File: src/rtl/hazard_stall_controller.sv
// hazard_stall_controller: load-use stall sequencing, control-flow flushes and
// saturating stall/flush statistics for the PC, IF/ID and ID/EX registers.
module hazard_stall_controller #(
   parameter int unsigned LOAD_STALL_CYCLES = 1  // bubbles per load-use hazard, 1..15
) (
   input  logic        clk_i,
   input  logic        reset_i,            // synchronous, active-high
   input  logic [31:0] id_instruction_i,
   input  logic [1:0]  ex_mem_read_i,
   input  logic [4:0]  ex_write_reg_i,
   input  logic        ex_branch_taken_i,
   input  logic        id_jump_i,
   input  logic        id_jump_return_i,
   output logic        pc_write_o,
   output logic        if_id_write_o,
   output logic        if_id_flush_o,
   output logic        id_ex_flush_o,
   output logic        stall_state_o,
   output logic [31:0] stall_count_o,
   output logic [31:0] flush_count_o
);

   typedef enum logic {
      ST_RUN   = 1'b0,
      ST_STALL = 1'b1
   } state_e;

   // Cycles still to hold once the STALL state is entered (the RUN cycle that
   // detected the hazard already counts as the first one).
   localparam logic [3:0] RELOAD = 4'(LOAD_STALL_CYCLES - 1);

   state_e      state_q, state_d;
   logic [3:0]  remaining_q, remaining_d;
   logic [31:0] stall_count_q, stall_count_d;
   logic [31:0] flush_count_q, flush_count_d;

   logic [4:0]  id_rs, id_rt;
   logic        haz;
   logic        unused_instr_bits;

   assign id_rs = id_instruction_i[25:21];
   assign id_rt = id_instruction_i[20:16];
   assign unused_instr_bits = ^{id_instruction_i[31:26], id_instruction_i[15:0]};

   // Load in EX writes a register that the instruction in ID reads.
   assign haz = (ex_mem_read_i != 2'b00) && (ex_write_reg_i != 5'd0) &&
                ((ex_write_reg_i == id_rs) || (ex_write_reg_i == id_rt));

   // Priority chain: reset, taken branch, ongoing stall, new hazard, jump, normal.
   always_comb begin
      // NOTE: every output and next-state signal gets a default first so no
      // path through the branches below can leave one unassigned (no latches).
      pc_write_o    = 1'b1;
      if_id_write_o = 1'b1;
      if_id_flush_o = 1'b0;
      id_ex_flush_o = 1'b0;
      state_d       = state_q;
      remaining_d   = remaining_q;

      if (reset_i) begin
         pc_write_o    = 1'b0;
         if_id_write_o = 1'b0;
         if_id_flush_o = 1'b1;
         id_ex_flush_o = 1'b1;
         state_d       = ST_RUN;
         remaining_d   = 4'd0;
      end else if (ex_branch_taken_i) begin
         // Wrong-path squash; also aborts any stall in progress.
         if_id_flush_o = 1'b1;
         id_ex_flush_o = 1'b1;
         state_d       = ST_RUN;
         remaining_d   = 4'd0;
      end else if (state_q == ST_STALL) begin
         pc_write_o    = 1'b0;
         if_id_write_o = 1'b0;
         id_ex_flush_o = 1'b1;
         remaining_d   = remaining_q - 4'd1;
         if (remaining_q == 4'd1) begin
            state_d = ST_RUN;
         end
      end else if (haz) begin
         pc_write_o    = 1'b0;
         if_id_write_o = 1'b0;
         id_ex_flush_o = 1'b1;
         if (LOAD_STALL_CYCLES > 1) begin
            state_d     = ST_STALL;
            remaining_d = RELOAD;
         end
      end else if (id_jump_i || id_jump_return_i) begin
         // A jr waiting on a load lands here only after its stall has cleared.
         if_id_flush_o = 1'b1;
      end
   end

   // Saturating statistics: count held-PC cycles and flush cycles.
   always_comb begin
      stall_count_d = stall_count_q;
      flush_count_d = flush_count_q;
      if (!pc_write_o && (stall_count_q != 32'hFFFF_FFFF)) begin
         stall_count_d = stall_count_q + 32'd1;
      end
      if ((if_id_flush_o || id_ex_flush_o) && (flush_count_q != 32'hFFFF_FFFF)) begin
         flush_count_d = flush_count_q + 32'd1;
      end
   end

   // State, stall countdown and counters; reset sampled on the clock edge.
   always_ff @(posedge clk_i) begin
      // NOTE: sequential state uses non-blocking assignments so every register
      // samples the pre-edge values regardless of statement order.
      if (reset_i) begin
         state_q       <= ST_RUN;
         remaining_q   <= 4'd0;
         stall_count_q <= 32'd0;
         flush_count_q <= 32'd0;
      end else begin
         state_q       <= state_d;
         remaining_q   <= remaining_d;
         stall_count_q <= stall_count_d;
         flush_count_q <= flush_count_d;
      end
   end

   assign stall_state_o = (state_q == ST_STALL);
   assign stall_count_o = stall_count_q;
   assign flush_count_o = flush_count_q;

endmodule

File: config.mk
export PLATFORM = asap7
export DESIGN_NAME = hazard_stall_controller
export DESIGN_NICKNAME = d
export VERILOG_FILES = /design/src/rtl/hazard_stall_controller.sv
export SDC_FILE = /design/constraint.sdc
export NUM_CORES = 1
export LEC_CHECK = 0
export BUFFER_PORTS_ARGS = -buffer_cell BUFx4_ASAP7_75t_R
export CAP_MARGIN = 30
export CORE_UTILIZATION = 57
export CORNER = WC
export CTS_BUF_LIST = BUFx4_ASAP7_75t_R BUFx8_ASAP7_75t_R
export DETAILED_ROUTE_END_ITERATION = 16
export PLACE_DENSITY = 0.85
export SLEW_MARGIN = 20
export SYNTH_ARGS = -nofsm -noshare
export SYNTH_HDL_FRONTEND = slang
export SYNTH_SLANG_ARGS = --single-unit
File: constraint.sdc
# times in ps, capacitances in fF
create_clock -name clk_i -period 650 [get_ports clk_i]
set_clock_uncertainty 15 [all_clocks]
set_input_delay 65 -clock clk_i [delete_from_list [all_inputs] [get_ports clk_i]]
set_output_delay 65 -clock clk_i [all_outputs]
set_load 2 [all_outputs]
==> parameters.txt, run 1 <==
Parameter                              Value

Worst setup path
  Depth of the worst register-to-register path    6
  Element type at the critical path end    flop
  Max incr delay on CP    103 ps
  Startpoint-to-endpoint class of the critical path    reg2reg
  Crit-path slowest cell    DFFHQNx1_ASAP7_75t_R
  Biggest fanout along the worst timing path    25
  Count of buffering cells on the critical path with inverters included    0
  Instance count on the critical path    6
  Gate family responsible for the most delay along the worst path    simple AND/OR/NAND/NOR gates
  Nature of the critical path startpoint    flop
  List of cells traversed by the critical path    OR5x2 > OR5x2 > OR2x2 > OR2x2 > AND5x1 > AOI211x1
  Worst Path Arrival    649 ps
  Worst EP required    ~700 ps

Die
  Cell Rows    38
  Height of the chip    12.5 microns
  Num ports    ~110
  Die Wd    roughly 13 microns
  Total die area    157 sq um
  Starting utilization of the core area    58.7%
  Area of the placeable core    107 sq um

STA
  Post-Route Setup TNS    0 ps
  Fmax    1.67 GHz
  Final hold viol count    0
  Relative max-transition margin    28.6%
  Final Critical Period    about 600 ps
  # setup viols final    0
  Tcrit/Tclk final    between 90% and 100%
  Slew at the pin closest to its max-slew limit    228 ps
  Final-report max-slew violation count    0
  Setup repair after global routing missed its margin    false

Routing
  Drt drc    0
  Final Routed Wirelength    ~1300 microns
  Via Count    4984
  Routed length on M4    138 microns
  Drt first-iter violations    ~140
  Total M3 wirelength after detailed routing    648 microns
  M2 wire length    443 microns
  Post-detailed-route wirelength per cell    1.91 microns
  Routed via count divided by cell count    7.42
  Remaining antenna violation count    0
  Top routing layer used    M5
  Count of TritonRoute iterations in the first routing pass    4

Global route
  First-pass GRT wire length    2120 microns
  Vias in the first global route    around 5000
  Leftover overflow at the end of global routing    0
  Maximum number of pins on one net before global-route repair    52
  GR Util All Layers    10.3%

Finish
  Number of cells in the finished layout apart from fillers    between 600 and 700
  Number of nets at the end of the flow    636
  Multi-input gate area    35.7 sq um
  FF/Latch Area    20.1 sq um
  Count of filler cells inserted in the layout    between 500 and 600
  Area overhead of the layout relative to synthesis    16.2%
  Number of antenna cells inserted    0
  Proportion of layout cells with a drive suffix above 1    35.1%

Job
  Number of max-cap violations    0

Power and ir drop
  Cell Pwr Density    2500 mW/mm^2
  Total power after layout    0.183 mW
  P_leak    1070 nW
  Peak VDD IR    0.00143 V

Synthesis
  Netlist area before placement    63.1 sq um
  Share of synthesized cell area in full adder, half adder and majority cells    0%
  Simple-gate area share of the yosys netlist    32.3%
  Sequential fraction of the synthesis area    around a third
  Leading post-synthesis cells by cell area    DFFHQNx1_ASAP7_75t_R, INVx1_ASAP7_75t_R, NOR2x1_ASAP7_75t_R
  Fraction of post-synthesis cell area in the top cell type by area    31.9%
  Most instantiated flip-flop cell in the synthesis netlist    DFFHQNx1_ASAP7_75t_R
  Yosys warning total    1
  Net count of the mapped netlist    567
  Dominant cell by count in the synthesized netlist    INVx1_ASAP7_75t_R
  Compound-gate portion of the synthesized area    a little over a fifth
  Most used standard cells in the synthesized netlist    INVx1_ASAP7_75t_R, DFFHQNx1_ASAP7_75t_R, NOR2x1_ASAP7_75t_R, OR3x1_ASAP7_75t_R, BUFx2_ASAP7_75t_R
  Xor and xnor fraction of the mapped netlist area    3.05%
  Main combinational cell family by area after synthesis    simple AND/OR/NAND/NOR gates
  Cell taking the most area after synthesis    DFFHQNx1_ASAP7_75t_R
  Synth cell types    35
  #FFs+latches synth    69
  Post-synthesis area per instance    between 0.1 and 0.15 sq um
  Gate Count Post-Synth    523
  Asr flop ratio synth    0%

CTS
  Clock tree from TritonCTS    built
  Sinks on the clock net    just under 70
  Worst-skew pair later-pin latency    slightly above 90 ps
  Root Buffer    BUFx4_ASAP7_75t_R
  Number of buffers on the longest clock path    2
  # hold bufs at CTS    0
  Clock edge transition at the registers on the reported setup and hold paths    33 ps
  H-tree levels    3
  Number of buffers added for setup after CTS    0
  TritonCTS buffer count    9
  Number of gates given a new drive strength after cts    0

Placed design
  Number of placed instances with taps included    657
  Total half-perimeter wirelength after legalization and detailed placement    924 microns
  Routability cong.    0.531
  Quantity of I/O buffers inserted on ports    90

Outcome
  Outcome    finished clean

Worst hold path
  Hold-critical path depth    3
  Class of the tightest hold or removal check    in2reg
## state kept, by name, indices dropped and copies added, names as in the netlist
name           count
stall_count_o     32
stall_state_o      1
remaining_q        4
flush_count_o     32
## worst min-delay path, stage by stage
cell and delay, ps:
BUFx4_ASAP7_75t_R 33, OR4x1_ASAP7_75t_R 25, INVx1_ASAP7_75t_R 9
## logic make-up after synthesis
group           count (synthesis)
xor+xnor                       12
compound gates                103
flops                          69
simple gates                  210
buf+inv                       129
## per-stage QoR
| stage | cell area (sq um) | hold WS, ps | setup WS [ps] | util, % |
|---|---|---|---|---|
| after floorplan | 63.1 | 65.7 | 46.7 | - |
| after global placement | 71.9 | 68.7 | 64.1 | 66.9 |
| after detailed placement | 71.9 | 70.2 | 60.4 | 66.9 |
| after CTS | 73.3 | 3.15 | 51.4 | 68.2 |
| after global routing | 73.3 | 2.62 | 32.1 | 68.2 |
| final | 73.3 | 4.07 | 50.4 | 68.2 |
## path summary, 6_finish.rpt
path / from / to / slack [ps]
max: flush_count_o[2] / flush_count_o[14] / 50
max reg2reg: flush_count_o[2] / flush_count_o[14] / 50
min: ex_branch_taken_i / stall_state_o / 4
min reg2reg: flush_count_o[31] / flush_count_o[31] / 71
## cells in the final DEF (no fill, tap or decap), types with 10 or more instances in the layout
cell type,synthesis,routed
DFFHQNx1_ASAP7_75t_R,69,69
AO21x1_ASAP7_75t_R,28,28
AND3x1_ASAP7_75t_R,19,19
OA211x2_ASAP7_75t_R,16,16
BUFx4_ASAP7_75t_R,0,103
INVx1_ASAP7_75t_R,85,84
OR4x1_ASAP7_75t_R,22,22
OR3x1_ASAP7_75t_R,37,37
XOR2x2_ASAP7_75t_R,10,10
AND5x1_ASAP7_75t_R,17,17
AO31x2_ASAP7_75t_R,11,11
OAI21x1_ASAP7_75t_R,14,14
OR2x2_ASAP7_75t_R,19,19
NAND2x1_ASAP7_75t_R,11,11
NOR2x1_ASAP7_75t_R,41,41
OR5x1_ASAP7_75t_R,18,18
## report_power, final
part / internal [mW] / switching, mW / total [mW]
Combinational: 0.00930 / 0.00976 / 0.0199
Sequential: 0.100 / 0.000918 / 0.101
Clock: 0.0288 / 0.0332 / 0.0620
Total: 0.138 / 0.0439 / 0.183
## area by class of cell
| class | instances | share of cell area [%] |
|---|---|---|
| Clock inverter | 2 | 0.179 |
| Inverter | 85 | 5.09 |
| Sequential cell | 69 | 27.4 |
| Multi-Input combinational cell | 325 | 48.6 |
| Timing Repair Buffer | 102 | 13.8 |
| Clock buffer | 13 | 1.81 |
| Tap cell | 76 | 3.02 |
## per-layer routing
metal	vias up	GRT usage, %
M7	-	0
M6	0	0
M5	0	2.91
M4	67	3.36
M3	328	22.1
M2	2616	21.6
M1	1973	-
Power figures use the tool's default switching activity.
==> run 2: changes to the inputs <==
--- a/config.mk
+++ b/config.mk
@@ -7,11 +7,13 @@
 export LEC_CHECK = 0
 export BUFFER_PORTS_ARGS = -buffer_cell BUFx4_ASAP7_75t_R
 export CAP_MARGIN = 30
+export CORE_ASPECT_RATIO = 0.6
 export CORE_UTILIZATION = 57
 export CORNER = WC
 export CTS_BUF_LIST = BUFx4_ASAP7_75t_R BUFx8_ASAP7_75t_R
 export DETAILED_ROUTE_END_ITERATION = 16
 export PLACE_DENSITY = 0.85
+export SKIP_LAST_GASP = 1
 export SLEW_MARGIN = 20
 export SYNTH_ARGS = -nofsm -noshare
 export SYNTH_HDL_FRONTEND = slang
==> run 2 against run 1 <==
  * Register-to-register slack got worse by 3 ps
  * Combinational power about the same
  * Core utilization increased by 0.45 points
  * Design area decreased by 0.62%
  * Non-clock buffer count increased by 1
  * Clock power increased by 1%
  * Cell count decreased by 2.5%
  * First-iteration DRC count increased by 45%
  * Power increased by 0.43%
  * Flip-flop and latch count unchanged
  * Largest power group unchanged
  * Critical path depth unchanged
==> parameters.txt, run 2 (same netlist as run 1, synthesis figures left out) <==
Parameter                              Value

Placed design
  Routability cong.    0.581
  Quantity of I/O buffers inserted on ports    90
  Number of placed instances with taps included    639
  Setup WS pre-CTS    56.8 ps
  Total half-perimeter wirelength after legalization and detailed placement    between 1000 and 1500 microns

Routing
  Count of TritonRoute iterations in the first routing pass    4
  Routed length on M4    between 200 and 250 microns
  Top routing layer used    M5
  Final Routed Wirelength    1410 microns
  Via Count    5235
  Drt drc    0
  M2 wire length    541 microns
  Post-detailed-route wirelength per cell    2.16 microns
  Total M3 wirelength after detailed routing    606 microns
  Drt first-iter violations    200
  Routed via count divided by cell count    7.99
  Remaining antenna violation count    0

CTS
  Number of buffers on the longest clock path    2
  Root Buffer    BUFx4_ASAP7_75t_R
  Worst-skew pair later-pin latency    93 ps
  Clock tree from TritonCTS    built
  Sinks on the clock net    69
  Clock edge transition at the registers on the reported setup and hold paths    33 ps
  Number of gates given a new drive strength after cts    0
  H-tree levels    3
  Number of buffers added for setup after CTS    0
  TritonCTS buffer count    9

Finish
  Most frequent cells in the layout    BUFx4_ASAP7_75t_R, INVx1_ASAP7_75t_R, DFFHQNx1_ASAP7_75t_R, NOR2x1_ASAP7_75t_R, OR3x1_ASAP7_75t_R
  Multi-input gate area    between 30 and 40 sq um
  Most common cell after layout, fill and taps aside    BUFx4_ASAP7_75t_R
  Number of nets at the end of the flow    637
  Count of filler cells inserted in the layout    543
  Number of antenna cells inserted    0
  Proportion of layout cells with a drive suffix above 1    35.2%
  FF/Latch Area    just over 20 sq um
  Number of cells in the finished layout apart from fillers    655
  Area overhead of the layout relative to synthesis    15.5%

STA
  Setup repair after global routing missed its margin    false
  Slew at the pin closest to its max-slew limit    232 ps
  Min setup slack post-route    47.7 ps
  Relative max-transition margin    ~28%
  Hold slack    23.6 ps
  Final-report max-slew violation count    0
  Fmax    ~1.7 GHz
  Final Critical Period    602 ps
  Post-Route Setup TNS    0 ps
  Tcrit/Tclk final    92.7%
  # setup viols final    0
  Final hold viol count    0

Global route
  Vias in the first global route    4883
  Leftover overflow at the end of global routing    0
  First-pass GRT wire length    approximately 2300 microns
  GR Util All Layers    11.0%
  Maximum number of pins on one net before global-route repair    43

Power and ir drop
  Total power after layout    approximately 0.18 mW
  Cell Pwr Density    between 2000 and 3000 mW/mm^2
  P_leak    1070 nW
  Peak VDD IR    ~0.0010 V

Die
  Die Wd    15.6 microns
  Num ports    113
  Cell Rows    29
  Starting utilization of the core area    59.5%
  Total die area    158 sq um
  Height of the chip    10.2 microns
  Area of the placeable core    106 sq um

Worst setup path
  Element type at the critical path end    flop
  Count of buffering cells on the critical path with inverters included    0
  Worst EP required    704 ps
  Nature of the critical path startpoint    flop
  Crit-path slowest cell    DFFHQNx1_ASAP7_75t_R
  Biggest fanout along the worst timing path    12
  Instance count on the critical path    6
  Gate family responsible for the most delay along the worst path    simple AND/OR/NAND/NOR gates
  List of cells traversed by the critical path    OR4x1 > OR5x1 > OR4x1 > NOR2x1 > OR5x1 > AND3x1
  Worst Path Arrival    657 ps
  Startpoint-to-endpoint class of the critical path    reg2reg
  Depth of the worst register-to-register path    6
  Max incr delay on CP    101 ps

Outcome
  Outcome    finished clean

Job
  Number of max-cap violations    0

Worst hold path
  Class of the tightest hold or removal check    in2reg
  Hold-critical path depth    3
## run 2: worst min-delay path: stages
cell and delay (ps):
BUFx4_ASAP7_75t_R 44, OR4x1_ASAP7_75t_R 32, INVx1_ASAP7_75t_R 10
## run 2: cell type report
cell class                      count  area share (%)
Multi-Input combinational cell    325            48.9
Sequential cell                    69            27.6
Timing Repair Buffer              103            14.0
Inverter                           85            5.12
Tap cell                           58            2.32
Clock buffer                       11            1.64
Clock inverter                      4           0.400
## run 2: through the flow
stage / instance area [sq um] / util (%)
4_1_cts: 72.8 / 68.6
5_1_grt: 72.9 / 68.7
2_1_floorplan: 63.1 / -
3_3_place_gp: 71.3 / 67.2
3_5_place_dp: 71.3 / 67.2
6_report: 72.9 / 68.7
## run 2: final timing paths
check | startpoint | slack, ps | end
max | stall_count_o[16] | 48 | stall_count_o[2]
min reg2reg | stall_count_o[13] | 70 | stall_count_o[13]
max reg2reg | stall_count_o[16] | 48 | stall_count_o[2]
min | reset_i | 24 | stall_state_o
## run 2: repair_timing
item	4_1_cts	5_1_grt
endpoints found under the setup margin	0	0
endpoints found under the hold margin	0	1
hold buffers	0	1
## run 2: metal layers
layer | up-vias | track usage (%)
M7 | - | 0
M6 | 0 | 0
M5 | 0 | 2.69
M4 | 61 | 5.39
M3 | 476 | 19.3
M2 | 2723 | 26.2
M1 | 1975 | -
## run 2: report_power, final
| part | internal [mW] | switching, mW | total [mW] |
|---|---|---|---|
| clock | 0.0276 | 0.0352 | 0.0628 |
| sequential | 0.100 | 0.00110 | 0.101 |
| combinational | 0.00918 | 0.00981 | 0.0199 |
==> run 3: changes to the inputs <==
--- a/config.mk
+++ b/config.mk
@@ -8,11 +8,11 @@
 export BUFFER_PORTS_ARGS = -buffer_cell BUFx4_ASAP7_75t_R
 export CAP_MARGIN = 30
 export CORE_ASPECT_RATIO = 0.6
-export CORE_UTILIZATION = 57
+export CORE_UTILIZATION = 45
 export CORNER = WC
 export CTS_BUF_LIST = BUFx4_ASAP7_75t_R BUFx8_ASAP7_75t_R
 export DETAILED_ROUTE_END_ITERATION = 16
-export PLACE_DENSITY = 0.85
+export PLACE_DENSITY = 0.7
 export SKIP_LAST_GASP = 1
 export SLEW_MARGIN = 20
 export SYNTH_ARGS = -nofsm -noshare
==> run 3 against run 2 <==
  * Core utilization down 15 points
  * Worst setup slack gained 2.0 ps
  * Critical path depth unchanged
  * Via count shrank 2.2%
  * Clock-buffer cell count fell by 2
  * Design area up 0.72%
  * Highest routed layer unchanged
  * Routed wire length rose by 0.50%
  * Critical endpoint is now stall_count_o[12]
  * Critical path type unchanged
  * Global-route usage down 2.0 points
==> parameters.txt, run 3 (same netlist as run 1, synthesis figures left out) <==
Parameter                              Value

STA
  Fmax    roughly 1.7 GHz
  Setup repair after global routing missed its margin    false
  Final hold viol count    0
  Relative max-transition margin    between 20 and 30%
  Tcrit/Tclk final    92.4%
  Post-Route Setup TNS    0 ps
  Hold slack    about 6.6 ps
  Slew at the pin closest to its max-slew limit    226 ps
  Final Critical Period    600 ps
  Final-report max-slew violation count    0
  # setup viols final    0

CTS
  Clock edge transition at the registers on the reported setup and hold paths    35 ps
  # hold bufs at CTS    0
  Root Buffer    BUFx4_ASAP7_75t_R
  Clock tree from TritonCTS    built
  TritonCTS buffer count    9
  Worst-skew pair later-pin latency    approximately 90 ps
  H-tree levels    3
  Sinks on the clock net    69
  Number of buffers added for setup after CTS    0
  Number of gates given a new drive strength after cts    0
  Number of buffers on the longest clock path    2

Routing
  Count of TritonRoute iterations in the first routing pass    3
  Drt drc    0
  Routed via count divided by cell count    7.66
  Post-detailed-route wirelength per cell    between 2 and 2.5 microns
  Drt first-iter violations    97
  Final Routed Wirelength    1420 microns
  Remaining antenna violation count    0
  M2 wire length    629 microns
  Routed length on M4    roughly 170 microns
  Via Count    5120
  Total M3 wirelength after detailed routing    roughly 590 microns

Power and ir drop
  Cell Pwr Density    2470 mW/mm^2
  Peak VDD IR    0.000727 V
  Portion of total power attributed to combinational logic    11.2%
  Proportion of power drawn by flip-flops and latches    55.8%
  Total power after layout    between 0.15 and 0.2 mW
  Portion of total power attributed to the clock network    33.0%
  Reported net switching power    about 0.048 mW
  Power Internal    0.132 mW
  Switching part of the total power    26.5%
  P_leak    1080 nW

Placed design
  Total half-perimeter wirelength after legalization and detailed placement    1070 microns
  Routability cong.    ~0.56
  Quantity of I/O buffers inserted on ports    90

Worst setup path
  Startpoint-to-endpoint class of the critical path    reg2reg
  Biggest fanout along the worst timing path    12
  Worst reg2reg startpoint    stall_count_o[16]
  Worst Path Arrival    655 ps
  Depth of the worst register-to-register path    6
  Register-to-register setup slack    a little under 50 ps
  Nature of the critical path startpoint    flop
  Element type at the critical path end    flop
  Critical R2R Capture    stall_count_o[12]
  Worst EP required    just over 700 ps

Die
  Total die area    193 sq um
  Cell Rows    33
  Die Wd    17.3 microns
  Starting utilization of the core area    46.5%
  Area of the placeable core    136 sq um
  Num ports    113
  Height of the chip    11.2 microns

Finish
  FF/Latch Area    between 20 and 25 sq um
  Number of nets at the end of the flow    641
  Most common cell after layout, fill and taps aside    BUFx4_ASAP7_75t_R
  Multi-input gate area    35.7 sq um
  Count of filler cells inserted in the layout    695
  Number of antenna cells inserted    0
  Most frequent cells in the layout    BUFx4_ASAP7_75t_R, INVx1_ASAP7_75t_R, DFFHQNx1_ASAP7_75t_R, NOR2x1_ASAP7_75t_R, OR3x1_ASAP7_75t_R
  Proportion of layout cells with a drive suffix above 1    35.7%
  Area overhead of the layout relative to synthesis    16.3%

Worst hold path
  Hold-critical path depth    3
  Worst Hold Launch    ex_branch_taken_i
  Class of the tightest hold or removal check    in2reg
  Worst Hold Path EP    stall_state_o

Global route
  Vias in the first global route    approximately 4600
  First-pass GRT wire length    2270 microns
  Leftover overflow at the end of global routing    0
  GR Util All Layers    roughly 9%
  Maximum number of pins on one net before global-route repair    43

Outcome
  Outcome    finished clean

Job
  Number of max-cap violations    0
run 3: cell types whose count changed in the layout (fill, tap and decap cells not counted), sizes merged:
cell / delta
BUF: +2
INV: +3
run 3: power by group through the flow:
stage	Clock (mW)	Combinational [mW]	Sequential, mW
floorplan	0	0.0134	0.105
global placement	0	0.0202	0.105
detailed placement	0	0.0204	0.105
CTS	0.0606	0.0204	0.101
global route	0.0631	0.0212	0.101
finish	0.0598	0.0203	0.101
run 3: per-layer routing:
layer | vias to the layer above | share of wire (%) | global-route usage, %
M7 | - | 0 | 0
M6 | 0 | 0 | 0
M5 | 0 | 2.6 | 2.04
M4 | 52 | 12 | 4.22
M3 | 322 | 41 | 14.7
M2 | 2762 | 44 | 23.2
M1 | 1984 | - | -
run 3: metrics by stage:
stage | instances | util, % | area [sq um] | worst slack [ps]
2_1_floorplan | 523 | - | 63.1 | 46.7
3_3_place_gp | 652 | 53.1 | 72.0 | 62.4
3_5_place_dp | 652 | 53.1 | 72.0 | 57.9
4_1_cts | 668 | 54.1 | 73.4 | 52.8
5_1_grt | 668 | 54.1 | 73.4 | 37.2
6_report | 668 | 54.1 | 73.4 | 49.7
run 3: area by class of cell:
class	count	area share, %
Clock buffer	9	1.25
Sequential cell	69	27.4
Multi-Input combinational cell	325	48.6
Inverter	85	5.08
Clock inverter	7	0.675
Timing Repair Buffer	107	14.4
Tap cell	66	2.62
run 3: worst max-delay path by stage:
stage | startpoint | endpoint | slack, ps | cells past startpoint
floorplan | flush_count_o[1] | flush_count_o[26] | 47 | 7
global placement | stall_count_o[16] | stall_count_o[27] | 62 | 7
detailed placement | stall_count_o[16] | stall_count_o[27] | 58 | 7
CTS | flush_count_o[4] | flush_count_o[26] | 53 | 6
global route | stall_count_o[16] | stall_count_o[12] | 37 | 6
finish | stall_count_o[16] | stall_count_o[12] | 50 | 6
run 3: critical path, cell delays in order (launching register included):
cell and delay [ps]:
DFFHQNx1_ASAP7_75t_R 102, OR4x1_ASAP7_75t_R 80, OR5x1_ASAP7_75t_R 87, OR4x1_ASAP7_75t_R 93, NOR2x1_ASAP7_75t_R 87, OR5x1_ASAP7_75t_R 71
AND3x1_ASAP7_75t_R 43
